==> config.mk <==
export PLATFORM = ihp-sg13g2
export DESIGN_NAME = life_gen_scheduler
export DESIGN_NICKNAME = d
export VERILOG_FILES = /design/src/rtl/vga_pkg.sv /design/src/rtl/life_gen_scheduler.sv
export SDC_FILE = /design/constraint.sdc
export NUM_CORES = 1
export LEC_CHECK = 0
export BUFFER_PORTS_ARGS = -buffer_cell sg13g2_buf_2
export CAP_MARGIN = 20
export CORE_MARGIN = 25
export CORE_UTILIZATION = 23
export DETAILED_ROUTE_END_ITERATION = 8
export SLEW_MARGIN = 40
export SYNTH_ARGS = -nofsm -noshare
export SYNTH_HDL_FRONTEND = slang
export SYNTH_SLANG_ARGS = --single-unit
==> constraint.sdc <==
create_clock -name clk -period 1.3 [get_ports clk]
set_clock_uncertainty 0.15 [all_clocks]
set_input_delay 0 -clock clk [delete_from_list [all_inputs] [get_ports clk]]
set_output_delay 0 -clock clk [all_outputs]
set_load 0.01 [all_outputs]
==> src/rtl/vga_pkg.sv <==
// Shared VGA timing constants and the generation scheduler state type.
// Latency: n/a (declarations only).
// Backpressure: n/a.
package vga_pkg;

    localparam int H_VISIBLE = 640;
    localparam int H_TOTAL   = 800;
    localparam int V_VISIBLE = 480;
    localparam int V_TOTAL   = 525;

    typedef enum logic [1:0] {
        IDLE,
        START,
        RUN,
        SWAP
    } sched_state_t;

endpackage

==> src/rtl/life_gen_scheduler.sv <==
// Launches Life generations on the frame tick and arbitrates the single-port cell buffer.
// Latency: gen_start 1 cycle after the launching frame tick; buf_swap 1 cycle after eng_done.
// Backpressure: the engine is granted memory only during vblank in RUN; it stalls across frames otherwise.
//
// Ports:
//   clk, reset          pixel clock, asynchronous active-high reset
//   hpos, vpos          raster position from the sync generator
//   enable, step        free-run / paused control, single-step request pulse
//   disp_req, eng_req   memory requests from display reader and update engine
//   eng_done            engine finished the current generation
//   disp_gnt, eng_gnt   mutually exclusive memory grants
//   gen_start, buf_swap single-cycle pulses to the engine / buffer selector
//   busy, gen_count     generation in progress, completed generation count
module life_gen_scheduler #(
    parameter int FRAMES_PER_GEN = 8,
    parameter int FCNT_W         = 4,
    parameter int V_VISIBLE      = vga_pkg::V_VISIBLE,
    parameter int GEN_W          = 16
) (
    input  logic             clk,
    input  logic             reset,
    input  logic [9:0]       hpos,
    input  logic [9:0]       vpos,
    input  logic             enable,
    input  logic             step,
    input  logic             disp_req,
    input  logic             eng_req,
    input  logic             eng_done,
    output logic             disp_gnt,
    output logic             eng_gnt,
    output logic             gen_start,
    output logic             buf_swap,
    output logic             busy,
    output logic [GEN_W-1:0] gen_count
);

    import vga_pkg::*;

    localparam logic [FCNT_W-1:0] LAST_FRAME = FCNT_W'(FRAMES_PER_GEN - 1);
    localparam logic [9:0]        VBLANK_LINE = 10'(V_VISIBLE);

    sched_state_t      state;
    logic [FCNT_W-1:0] frame_cnt;
    logic              step_pending;

    logic frame_tick;
    logic vblank;
    logic launch;

    // First pixel of the first blanked line: exactly one cycle per frame.
    assign frame_tick = (hpos == 10'd0) && (vpos == VBLANK_LINE);
    assign vblank     = (vpos >= VBLANK_LINE);

    // Launches are only considered at the frame tick, so a request made
    // mid-frame waits for the start of the next vblank window.
    assign launch = (state == IDLE) && frame_tick &&
                    (enable ? (frame_cnt == LAST_FRAME) : step_pending);

    always_ff @(posedge clk or posedge reset) begin
        if (reset) begin
            state        <= IDLE;
            frame_cnt    <= '0;
            step_pending <= 1'b0;
            gen_count    <= '0;
            gen_start    <= 1'b0;
            buf_swap     <= 1'b0;
        end else begin
            gen_start <= 1'b0;
            buf_swap  <= 1'b0;

            // A step coinciding with a launch is consumed by that launch.
            if (launch) begin
                step_pending <= 1'b0;
            end else if (step && !enable) begin
                step_pending <= 1'b1;
            end

            case (state)
                IDLE: begin
                    if (launch) begin
                        state     <= START;
                        gen_start <= 1'b1;
                        frame_cnt <= '0;
                    end else if (frame_tick && enable) begin
                        frame_cnt <= frame_cnt + 1'b1;
                    end
                end
                START: state <= RUN;
                RUN: begin
                    if (eng_done) begin
                        state    <= SWAP;
                        buf_swap <= 1'b1;
                    end
                end
                SWAP: begin
                    state     <= IDLE;
                    gen_count <= gen_count + 1'b1;
                end
                default: state <= IDLE;
            endcase
        end
    end

    assign busy = (state != IDLE);

    // Engine only touches memory in vblank; the display wins everywhere else.
    assign eng_gnt  = eng_req && vblank && (state == RUN);
    assign disp_gnt = disp_req && !eng_gnt && !reset;

endmodule

-- Word-level counts from Yosys, hierarchy flattened
Index checks and enable logic that the tools add are counted.
- ROM bits: 0
- bits in writable memories: 0
- bits in registers: 25
- memories kept: 0
- bits in latches: 0
- output and inout bits: 21
- bitwise logic cells: 0
- $mul: 0
- order comparisons: 1
- divide/modulo/power cells: 0
- shift-type cells: 0
- eq/ne operators: 7
- reductions and logical operators: 19
- multiplexer cells: 12
- add/subtract/negate cells: 2
- operators by type and width (operator ; count):
    $add A16 B1 Y16 const B ; 1
    $eq A10 B9 Y1 const B ; 1
    $ge A10 B9 Y1 const B ; 1
    $logic_not A10 Y1 ; 1
    $logic_and A1 B1 Y1 ; 9
    $mux W4 ; 2
    $pmux W2 S4 ; 1
    $mux W1 ; 7
    $reduce_bool A2 Y1 ; 3
    $add A4 B1 Y4 const B ; 1
    $eq A2 B2 Y1 const B ; 2
    $eq A4 B3 Y1 const B ; 1
    $mux W2 ; 2
    $ne A2 B2 Y1 const B ; 2
    $reduce_and A2 Y1 ; 2
    $logic_not A1 Y1 ; 3
    $eq A2 B1 Y1 const B ; 1
    $logic_not A2 Y1 ; 1

-- Logic depth before layout (Yosys ltp)
Gate-level depths: netlist of the first run.
- word-level depth: 6
- gate-level depth with buffers: 4
- depth with buffers taken out: 4

-- Least setup slack after synthesis of the first run
No wires, ideal clock.
- kind: register to register
- from: register state[1]
- to: register gen_count[12]
- clock period less this slack: 1.260 ns
- path buffers: 0
- stages on the path, launching flop included: 5
- data arrival time: 0.987 ns
- slack: 0.040 ns
- data required time: 1.027 ns
- path through: dfrbpq_1 nand4_1 nor3_2 nand4_1 xnor2_1
- cells in the longest elaborated chain, start to end: 1
- ends and longest elaborated chain (element ; line ; source):
    from (decl) ; life_gen_scheduler.sv:42 ; sched_state_t state;
    from (signal assigned) ; life_gen_scheduler.sv:61 ; state <= IDLE;
    from (signal assigned) ; life_gen_scheduler.sv:81 ; state <= START;
    from (signal assigned) ; life_gen_scheduler.sv:88 ; START: state <= RUN;
    $eq A2 B2 Y1 ; life_gen_scheduler.sv:78 ; case (state)
    to (signal assigned) ; life_gen_scheduler.sv:97 ; gen_count <= gen_count + 1'b1;
    to (decl) ; life_gen_scheduler.sv:34 ; output logic [GEN_W-1:0] gen_count
No other way between the ends.
A chain may end at the register's enable or synchronous reset.

-- Worst setup path after layout of the first run
- from: input port hpos[4]
- to: register state[0]
- cells in the longest elaborated chain, start to end: 6
- ends and longest elaborated chain (element ; line ; source):
    from (decl) ; life_gen_scheduler.sv:22 ; input logic [9:0] hpos,
    $logic_not A10 Y1 ; life_gen_scheduler.sv:51 ; assign frame_tick = (hpos == 10'd0) && (vpos == VBLANK_LINE);
    $logic_and A1 B1 Y1 ; life_gen_scheduler.sv:51 ;
    $logic_and A1 B1 Y1 (2 in a row) ; life_gen_scheduler.sv:56 ; assign launch = (state == IDLE) && frame_tick &&
    $ne A2 B2 Y1 (no line) ; - ;
    $reduce_and A2 Y1 (no line) ; - ;
No other way between the ends.

==> flow_results.org, run 1 <==
** Yosys
- Among all flip-flop cells after synthesis, the most frequent one is dfrbpq_1.
- For this run, the number of Yosys warnings is 1.
- Sorting the synthesized cells by how often they occur yields dfrbpq_1 (25), xnor2_1 (13), nand2_1 (10).
- Fraction of the yosys area taken by sequential cells :: 58.2%
- dfrbpq_1 is the most common cell in the netlist.
- Synthesized area :: 2100 um^2
- The synthesized design devotes to its leading area cell type 58.2% of total area.
- When the netlist entered floorplanning its net count stood at 137.
- Synth top area cells :: dfrbpq_1 (58%), xnor2_1 (9.0%), nand4_1 (3.6%)
- A synthesized cell averages 19.1 um^2.
- In this run, synthesis produced a sequential element count of 25.
- Library cell with the largest summed area after synthesis :: dfrbpq_1
- After synthesis, the netlist uses 22 different library cells.
- Gate count after technology mapping :: 110

** Final layout
- 0 antenna diodes ended up in the layout.
- Final net count :: 222
- Summed area of non-filler cells in the final layout :: 3020 um^2
- The layout has 548 filler cells.
- From synthesis to final layout, the design area changed by 43.7%.
- Of the cells placed in the final design, the portion with a size suffix greater than 1 is 28.6%.

** Detailed routing
- Detailed-route via count :: 1,093
- Post-detailed-route DRC marker count :: 0
- The first detailed-routing pass took 5 iterations.
- First DRT Iteration DRCs :: 68
- Average wire per standard cell :: 26.8 um
- Post-detailed-route via-to-cell ratio :: 5.58
- Once detail routing completed, the nets flagged for antenna violations numbered 0.
- Total wire length after detailed routing :: 5.26 mm

** Pwr
- The clock network burns 18.7% of the power.
- Overall Power :: 1.67 mW
- Power per cell area :: 551 nW/um^2
- In this run switching power makes up 17.7% of total power.
- In this run the power spent charging and discharging nets is 0.294 mW.
- Maximum VDD drop :: 4.92 mV
- The internal portion of the total power is 1.37 mW.
- Static Leakage :: 368 nW
- In this run, the combinational gates consume 14.5% of the power.
- Register share of total power :: 66.8%

** Setup path
- Worst-path cell with the longest stage delay :: dlygate4sd3_1
- The worst register-to-register path has a setup slack of 80 ps.
- The setup path with the least slack is of type in2reg.
- At the worst endpoint, the required time is 1230 ps.
- Crit path max fanout :: 4
- Element type at the critical path end :: register
- Largest stage delay on the critical path :: 390 ps
- STA classifies the critical path startpoint as a primary input.
- Number of cells traversed by the worst register-to-register path :: 6
- At the worst endpoint, the arrival time is 1210 ps.
- The signal on the critical path passes through buf_2 -> dlygate4sd3_1 -> nor4_2 -> nand3_1 -> nor3_2 -> buf_1 -> a21o_1.

** Min path
- Worst hold-check path type :: in2reg
- The worst hold path passes through 5 cells.

** STA
- Derived from the worst setup path, the maximum achievable clock frequency is 0.783 GHz.
- Of the available clock period, the critical path in the final layout requires 98.2%.
- Headroom to the max-slew limit came out at 91.0%.
- Adding up every negative setup slack in the final design gives 0 ps.
- The max-fanout violation count was 0.
- Worst Tran Pin Value :: 226 ps
- Max Transition Viols Final :: 0
- Final setup vio count :: 0
- Time the final worst path needs with I/O delays and setup :: 1280 ps
- The final hold violation count is 0.

** Outcome
- Outcome :: finished, final reports clean

** Global routing
- Entering global routing, the biggest net connects 9 pins.
- GR Metal2 Demand/Resource :: 8.98%
- For this run the aggregate overflow at the end of global routing stands at 0.
- Global-route total usage across every layer :: 3.13%
- The first global-routing pass estimated 7.22 mm of wire.
- Initial antenna violation count :: 0
- Via count of the first global-routing pass :: 1,030
- Most crowded layer after global routing :: Metal2
- Global routing used 4.11% of the available Metal3 tracks.
- Global routing consumed, on the Metal4 layer, 0% of the routing resources.

** Floorplanning
- Well tap count :: 0
- The floorplan step defined a core boundary enclosing 8620 um^2.
- I/O pin count :: 48
- Floorplan die height :: 146 um
- Number of standard-cell rows in the floorplan :: 24
- Die X-Extent :: 146 um
- The die covers 21,200 um^2.
- The initial utilization of the core area, before any placement, comes to 24.4%.

** Placed design
- In this run the cell area measured after placement is 2620 um^2.
- Detailed-placement wirelength estimate :: 3.79 mm
- Count of buffers inserted at the top-level ports :: 47
- The congestion estimate from routability-driven global placement came to 0.488.

** Clock tree
- The clock tree synthesis step divided the H-tree into 2 levels.
- CTS saw 25 sinks.
- The later pin in the worst-skew pair is clocked with a latency of 190 ps.
- Clock tree synthesis inserted a total of 5 buffers.
- Counting along the longest clock path gives a buffer depth of 2.
- Clock-pin slew was measured on the worst setup and hold paths at 50 ps.
- TritonCTS built the clock tree.
- Clock root cell :: buf_4

** Run
- Max-cap violations in this run came to 0.
==> per-layer routing <==
metal | up-vias | wire, um
Metal1 | 570 | -
Metal2 | 484 | 3290
Metal3 | 36 | 1750
Metal4 | 3 | 209
Metal5 | - | 7
==> layout make-up <==
| cell class | instances | area [um^2] | share of cell area, % |
|---|---|---|---|
| flip-flops and latches | 25 | 1220 | 40.5 |
| multi-input cells | 77 | 853 | 28.2 |
| repair buffers | 78 | 813 | 26.9 |
| clock buffers | 5 | 72.6 | 2.40 |
| inverters | 8 | 43.5 | 1.44 |
| clock inverters | 3 | 16.3 | 0.540 |
==> kinds of logic after synthesis <==
kind of cell | after synthesis | share of synthesized area, %
buf+inv | 8 | 2.07
flops | 25 | 58.2
xor+xnor | 17 | 11.7
mux | 1 | 0.863
compound gates | 8 | 3.80
simple gates | 51 | 23.3
==> sequential cells by signal, summed over array words and instances, names as in the netlist <==
| register | cells |
|---|---|
| frame_cnt | 4 |
| gen_start | 1 |
| buf_swap | 1 |
| step_pending | 1 |
| gen_count | 16 |
| state | 2 |
==> power by group through the flow <==
stage                     registers (mW)  logic, mW  clock network [mW]
after global placement              1.13      0.216                   0
after CTS                           1.11      0.234               0.320
final                               1.11      0.241               0.311
after floorplan                     1.15     0.0751                   0
after global routing                1.12      0.269               0.348
after detailed placement            1.13      0.213                   0
==> placed cells by master (no fill, tap or decap), types with 2 or more instances in the layout <==
cell type / n
a21o_1: 2
nand4_1: 7
buf_4: 5
xnor2_1: 13
and3_1: 3
and4_1: 2
nand3_1: 8
o21ai_1: 2
buf_2: 47
nor3_1: 2
buf_1: 14
a21oi_1: 4
nor2_1: 5
nor4_1: 4
xor2_1: 4
dfrbpq_1: 25
nand2_1: 10
inv_1: 11
nor3_2: 2
and2_1: 3
dlygate4sd3_1: 16
==> worst paths after layout <==
path | start | endpoint
min in group asynchronous | reset | frame_cnt[0]
hold / removal | hpos[0] | frame_cnt[0]
setup reg to reg | state[1] | state[0]
max in group asynchronous | reset | gen_count[9]
setup / recovery | hpos[4] | state[0]
hold reg to reg | frame_cnt[3] | frame_cnt[3]
==> worst max-delay path: cells and delay by family <==
kind,cells,cell delay [ps]
AND/OR/NAND/NOR,3,520
AO/OA/AOI/OAI,1,110
buffers and inverters,3,590
==> stage by stage <==
step	setup slack, ps	hold WS [ps]	instances	utilization [%]
3_5_place_dp	19.8	24.6	169	30.3
3_3_place_gp	55.7	24.6	169	30.3
6_report	23.4	26.3	196	35.1
5_1_grt	-20.5	42.0	196	35.1
4_1_cts	5.58	-28.0	188	33.5
2_1_floorplan	39.8	-111	110	-
==> timing repair <==
item	in CTS	in global routing
setup buffers	0	3
endpoints found under the setup margin	0	11
hold buffers	11	5
endpoints found under the hold margin	12	1
resized for setup	0	2
No activity file was read; power rests on OpenSTA's default activity.
==> run 2: changes to the inputs <==
clock period = 1.2 ns   (was 1.3 ns; I/O delays follow)
==> run 2 against run 1 <==
Count of clock-buffer cells in the layout did not move. Clock power rose by 9.6%. Sequential share of layout area fell by 1.2 points. Critical path type is now reg2reg. Flip-flop and latch count did not move.
==> flow_results.org, run 2 (synthesis results as in run 1) <==
** STA
- Unrepaired setup endpoints after global routing :: true
- Final hold vios :: 0
- Of the available clock period, the critical path in the final layout requires 98.5%.
- Setup violations remaining at the end of the flow were counted as 0.
- The number of slew-limit violations in the final report is 0.
- Highest achievable clock rate :: 0.846 GHz
- At the pin with the least slew margin, the transition time is 222 ps.
- Final sum of negative setup slack :: 0 ps
- Final setup slack of the worst path :: 17.7 ps
- Slew headroom :: 91.2%
- Pins over their fanout limit :: 0
- The worst path in the final design needs a cycle of 1180 ps, including I/O delays and setup.

** Final layout
- The largest registers in the layout are gen_count: 16 flops, frame_cnt: 4 flops, state: 2 flops.
- Once layout is complete, the cells apart from fillers number 202.
- The register with the most flip-flops in the layout has 16 of them.
- After the last flow step, the layout net total stands at 228.
- Commonest cells after routing, fill and taps aside :: buf_2 (51), dfrbpq_1 (21), buf_1 (18), xnor2_1 (13), dlygate4sd3_1 (12)
- The finished cells cover 3130 um^2.
- The library cell used most frequently in the layout, excluding fill and tap cells, is buf_2.
- Compared with the post-synthesis result, the final layout area differs by 48.9%.
- Largest Register :: gen_count
- Fraction of layout cells with a size suffix above 1 :: 35.6%
- Ant. Diodes :: 0

** Setup path
- Element type at the critical path end :: register
- The worst register-to-register path ends at gen_count[15].
- Cells along the critical path :: nand4_1 -> nor3_2 -> buf_8 -> buf_8 -> nand4_1 -> xnor2_1
- Data arrives at the worst endpoint at 1110 ps.
- On the critical path, the stage with the largest delay is an instance of dfrbpq_2.
- R2r setup slk :: 20 ps
- Number of cells traversed by the worst register-to-register path :: 6
- Critical Path RT :: 1130 ps
- Along the worst path, the maximum fanout reaches 7.
- Critical setup path kind :: reg2reg
- STA classifies the critical path startpoint as a register.
- Largest stage delay on the critical path :: 200 ps
- The worst register-to-register path begins at state[1].

** Global routing
- GRT Residual Overflow :: 0
- The first global-routing pass estimated 7.43 mm of wire.
- Global routing used 3.22% of the available tracks.
- Entering global routing, the biggest net connects 9 pins.
- Via count of the first global-routing pass :: 1,072
- Initial antenna violation count :: 0

** Clock tree
- Insertion delay to the later sink of the worst-skew pair :: 190 ps
- Clock root cell :: buf_4
- CTS saw 25 sinks.
- Counting along the longest clock path gives a buffer depth of 2.
- Clock tree from TritonCTS :: done
- TritonCTS Buffers :: 5
- In this run, post-CTS hold repair placed 12 buffers.
- After clock tree synthesis, the clock-pin slew on the worst setup and hold paths is 50 ps.
- H-tree depth reported by CTS :: 2

** Floorplanning
- The die is 146 um tall.
- The floorplan has 24 rows.
- Die X-Extent :: 146 um
- For this floorplan the total number of well-tap instances is 0.
- Overall die area :: 21,200 um^2
- The initial utilization of the core area, before any placement, comes to 24.4%.
- In this run the standard cell core region covers 8620 um^2.
- I/O pin count :: 48

** Outcome
- The flow ran to the end, and the final reports show no timing, DRC or antenna violations.

** Detailed routing
- First DRT Iteration DRCs :: 41
- The final route contains 1,060 vias.
- For this run, design rule violations remaining after detail routing come to 0.
- Sum of routed wire segments on Metal2 :: 3.35 mm
- Dividing the detail-routed via count by the number of cells gives 5.25.
- Residual antenna-violating net count after detailed routing :: 0
- Metal4 wire length :: 55 um
- WL Metal3 :: 1.79 mm
- For this block, the routed nets add up to 5.19 mm of wire.
- Average wire per standard cell :: 25.7 um
- First-pass iteration count of the detailed router :: 4

** Placed design
- The count of buffers added on input and output ports is 47.
- Prior to clock tree synthesis, the placed netlist has a worst setup slack of 20.2 ps.
- Final Wtd Congestion :: 0.502
- Detailed-placement wirelength estimate :: 3.88 mm
- The placed instances occupy a cell area of 2670 um^2.
- The number of placed instances, taps included, is 173.

** Pwr
- Maximum VDD drop :: 3.98 mV
- In this run the power density over the cells is 587 nW/um^2.
- Static Leakage :: 360 nW

** Run
- Across the run, the number of max-cap violations was 0.

** Min path
- Worst hold-check path type :: in2async
run 2: cell types whose count changed in the layout (fill, tap and decap cells not counted), sizes merged:
cell	delta
dlygate4sd3	-4
buf	+10
run 2: per-layer routing:
metal / global-route usage (%) / vias up / share of wire, %
Metal4: 0.107 / 0 / 1.1
Metal1: - / 584 / -
Metal5: 0 / - / 0
Metal3: 4.44 / 8 / 35
Metal2: 8.85 / 468 / 64
run 2: area by class of cell:
type	instances	area, um^2
fillers	566	5490
flip-flops and latches	25	1230
multi-input cells	77	907
repair buffers	84	860
clock buffers	5	72.6
inverters	8	43.5
clock inverters	3	16.3
run 2: power breakdown:
part           total [mW]  switching, mW  internal, mW
combinational       0.274          0.130         0.144
sequential           1.22         0.0243          1.20
clock               0.341          0.179         0.161
total                1.84          0.333          1.50
run 2: timing repair:
action,in CTS,in global routing
endpoints found under the hold margin,8,1
gates resized for setup,0,15
setup buffers,0,9
setup endpoints to repair,0,10
run 2: worst max-delay path by stage:
| stage | slack [ps] | start | cells after the start | to |
|---|---|---|---|---|
| floorplan | -20 | state[0] | 4 | gen_count[10] |
| global placement | 50 | state[0] | 6 | gen_count[11] |
| detailed placement | 20 | state[0] | 6 | gen_count[8] |
| CTS | 10 | state[0] | 6 | gen_count[8] |
| global route | -40 | state[1] | 6 | gen_count[8] |
| finish | 20 | state[1] | 6 | gen_count[15] |
run 2: stage by stage:
stage	hold slack, ps	utilization (%)	power (mW)
floorplan	-111	-	1.33
global placement	23.0	31.0	1.44
detailed placement	26.3	31.0	1.45
CTS	0.517	34.3	1.80
global route	12.8	36.3	1.92
finish	12.5	36.3	1.84
run 2: worst max-delay path, delay by kind of cell (launching register included):
family	cells	cell delay, ps
XOR/XNOR	1	120
buffers and inverters	2	180
flip-flops	1	200
AND/OR/NAND/NOR	3	410
==> run 3: changes to the inputs <==
CELL_PAD_IN_SITES_DETAIL_PLACEMENT = 2   (was not set)
CELL_PAD_IN_SITES_GLOBAL_PLACEMENT = 2   (was not set)
PLACE_DENSITY_LB_ADDON = 0.1   (was not set)
==> run 3 against run 2 <==
The run now ends with hold timing unresolved. Design area down 4.0%. Final cell count fell by 0.99%. Utilization is 1.5 points lower. Sequential share of layout area up 1.6 points. Count of clock-buffer cells in the layout unchanged. Total power fell by 0.92%. Critical endpoint is now gen_count[12].
==> flow_results.org, run 3 (synthesis results as in run 1) <==
** STA
- Final hold analysis gives a worst-case slack of -30.8 ps.
- Ratio of final minimum period to clock period :: 97.4%
- Final setup slack of the worst path :: 31.7 ps
- Timing would allow up to 0.856 GHz.
- Time the final worst path needs with I/O delays and setup :: 1170 ps
- Max Transition Viols Final :: 0
- Final setup vio count :: 0
- Worst Tran Pin Value :: 235 ps
- Summed over all failing endpoints, the final setup total negative slack is 0 ps.
- Pins over their fanout limit :: 0
- The final hold violation count is 4.
- Unrepaired setup endpoints after global routing :: true
- Slew headroom :: 90.6%

** Final layout
- gen_count holds more flip-flops than any other register.
- Final Util :: 34.9%
- In the layout the commonest cells are buf_2 (51), dfrbpq_1 (21), buf_1 (21), xnor2_1 (13), inv_1 (11).
- Summed area of non-filler cells in the final layout :: 3010 um^2
- The area growth from synthesis to layout is 43.0%.
- Multi-input gate area :: 864 um^2
- The largest registers in the layout are gen_count: 16 flops, frame_cnt: 4 flops, state: 2 flops.
- The final layout contains 226 nets.
- The post-route netlist has 32.5% of its cells at a drive strength greater than 1.
- The repair_antennas step left the layout with diodes totalling 0.
- Number of filler cells placed in the layout :: 600
- The register with the most flip-flops in the layout has 16 of them.
- Most common library cell in the layout ignoring fill and taps :: buf_2
- Registers take 1230 um^2.

** Clock tree
- The clock net in this run drives a total of 25 sinks.
- H-tree depth reported by CTS :: 2
- Clock tree from TritonCTS :: done
- The tree is rooted in a buf_4.
- Max Root-Sink Buffers :: 2
- Worst-path clk slew :: 50 ps
- Insertion delay to the later sink of the worst-skew pair :: 190 ps
- TritonCTS Buffers :: 5

** Detailed routing
- The routed layout has 1,061 vias.
- Average wire per standard cell :: 27.5 um
- Sum of routed wire segments on Metal2 :: 3.19 mm
- First-pass iteration count of the detailed router :: 2
- Metal4 wire length :: 0 um
- First DRT Iteration DRCs :: 36
- Wires add up to 5.51 mm.
- In the routed layout, each cell is associated on average with a via count of 5.31.
- The detail route stage leaves a number of antenna-violating nets equal to 0.
- Post-detailed-route DRC marker count :: 0
- Uppermost signal routing layer after detailed routing :: Metal3
- WL Metal3 :: 2.32 mm

** Global routing
- Pin count of the biggest net entering global routing :: 9
- Wire length of the first global-routing pass :: 8.48 mm
- Summed over all layers, the global routing overflow is 0.
- Global-route total usage across every layer :: 3.62%
- The via count of the first global-routing pass is 1,238.
- Initial antenna violation count :: 0

** Placed design
- In this run the tool buffered the top-level ports with 47 buffer cells.
- Final Wtd Congestion :: 0.533
- Before CTS, the worst setup slack after placement is -8.34 ps.
- The wire-length estimate of the detail-placed layout is 4.52 mm.
- After detailed placement, the total cell area comes to 2700 um^2.

** Setup path
- The worst setup path is launched from a register.
- Arrival time reported for the critical path endpoint :: 1100 ps
- Worst-path cell with the longest stage delay :: dfrbpq_2
- Top delay family on crit path :: simple AND/OR/NAND/NOR gates
- In this design, the critical path's most frequently occurring cell is nand4_1.
- In this run the register-to-register setup slack is 30 ps.
- The endpoint identified for the worst register-to-register timing path is gen_count[12].
- Critical Path RT :: 1130 ps
- Cells along the critical path :: nand4_1 -> nor3_2 -> buf_2 -> nand4_1 -> xnor2_1
- The most critical setup path has its startpoint at state[0].
- Crit path max fanout :: 5
- Bufs and invs on worst path :: 1
- The worst setup path is captured at a register.
- In this run the number of cells on the critical path is 5.
- Critical R2R Launch :: state[0]
- Critical setup path kind :: reg2reg
- Largest stage delay on the critical path :: 200 ps
- For the worst flop-to-flop path, the logic depth is 5.
- Timing endpoint of the critical path :: gen_count[12]

** Floorplanning
- Number of standard-cell rows in the floorplan :: 24
- The initial utilization of the core area, before any placement, comes to 24.4%.
- I/O pin count :: 48
- Well tap count :: 0
- CORE AREA :: 8620 um^2
- Overall die area :: 21,200 um^2
- In this run the vertical extent of the chip is 146 um.
- The floorplan step set the die width to 146 um.

** Pwr
- Switching power total :: 0.328 mW
- Of the total power, combinational logic draws 13.9%.
- Register share of total power :: 66.8%
- Internal :: 1.49 mW
- Proportion of total power due to net switching :: 18.0%
- Maximum VDD drop :: 3.76 mV
- Clock Power Share :: 19.3%
- In this run the static leakage power is 361 nW.
- Overall Power :: 1.82 mW
- In this run the power density over the cells is 605 nW/um^2.

** Outcome
- The run finished, with violations left.
- Failing checks :: hold timing

** Run
- The tool flagged a number of max-cap violations equal to 0.

** Min path
- Worst hold-check path type :: in2reg
[run 3: metrics by stage]
stage / instances / hold WS (ps)
2_1_floorplan: 110 / -111
3_3_place_gp: 179 / 20.1
3_5_place_dp: 179 / 25.5
4_1_cts: 196 / -48.1
5_1_grt: 200 / -16.0
6_report: 200 / -30.8
[run 3: power groups by stage]
stage / combinational (mW) / sequential [mW] / clock [mW]
2_1_floorplan: 0.0819 / 1.25 / 0
3_3_place_gp: 0.231 / 1.23 / 0
3_5_place_dp: 0.234 / 1.23 / 0
4_1_cts: 0.246 / 1.22 / 0.365
5_1_grt: 0.289 / 1.22 / 0.411
6_report: 0.253 / 1.22 / 0.351
[run 3: area by class of cell]
cell class                      count  share of cell area [%]
Sequential cell                    25                    41.0
Multi-Input combinational cell     77                    28.7
Timing Repair Buffer               82                    25.9
Clock buffer                        5                    2.41
Inverter                            8                    1.45
Clock inverter                      3                   0.543
[run 3: worst min path at each step]
stage	end	cells past startpoint	slack, ps	start
2_1_floorplan	disp_gnt	1	-110	reset
3_3_place_gp	buf_swap	2	20	eng_done
3_5_place_dp	buf_swap	2	30	eng_done
4_1_cts	frame_cnt[1]	5	-50	hpos[8]
5_1_grt	frame_cnt[1]	5	-20	hpos[7]
6_report	frame_cnt[1]	5	-30	hpos[7]
[run 3: tightest hold or removal path: stages]
cell and delay [ps]:
buf_2 50, nor4_1 40, and3_1 100, nand4_1 50, o21ai_1 40
[run 3: per-layer routing]
metal,track usage (%),vias up
Metal1,-,581
Metal2,9.13,480
Metal3,5.72,0
Metal4,0,0
Metal5,0,-
[run 3: timing repair]
| item | 4_1_cts | 5_1_grt |
|---|---|---|
| pin swaps | 2 | 3 |
| hold buffers | 7 | 3 |
| setup buffers | 2 | 1 |
| gates resized for setup | 1 | 7 |
| endpoints found under the setup margin | 3 | 17 |
| hold endpoints to repair | 8 | 2 |
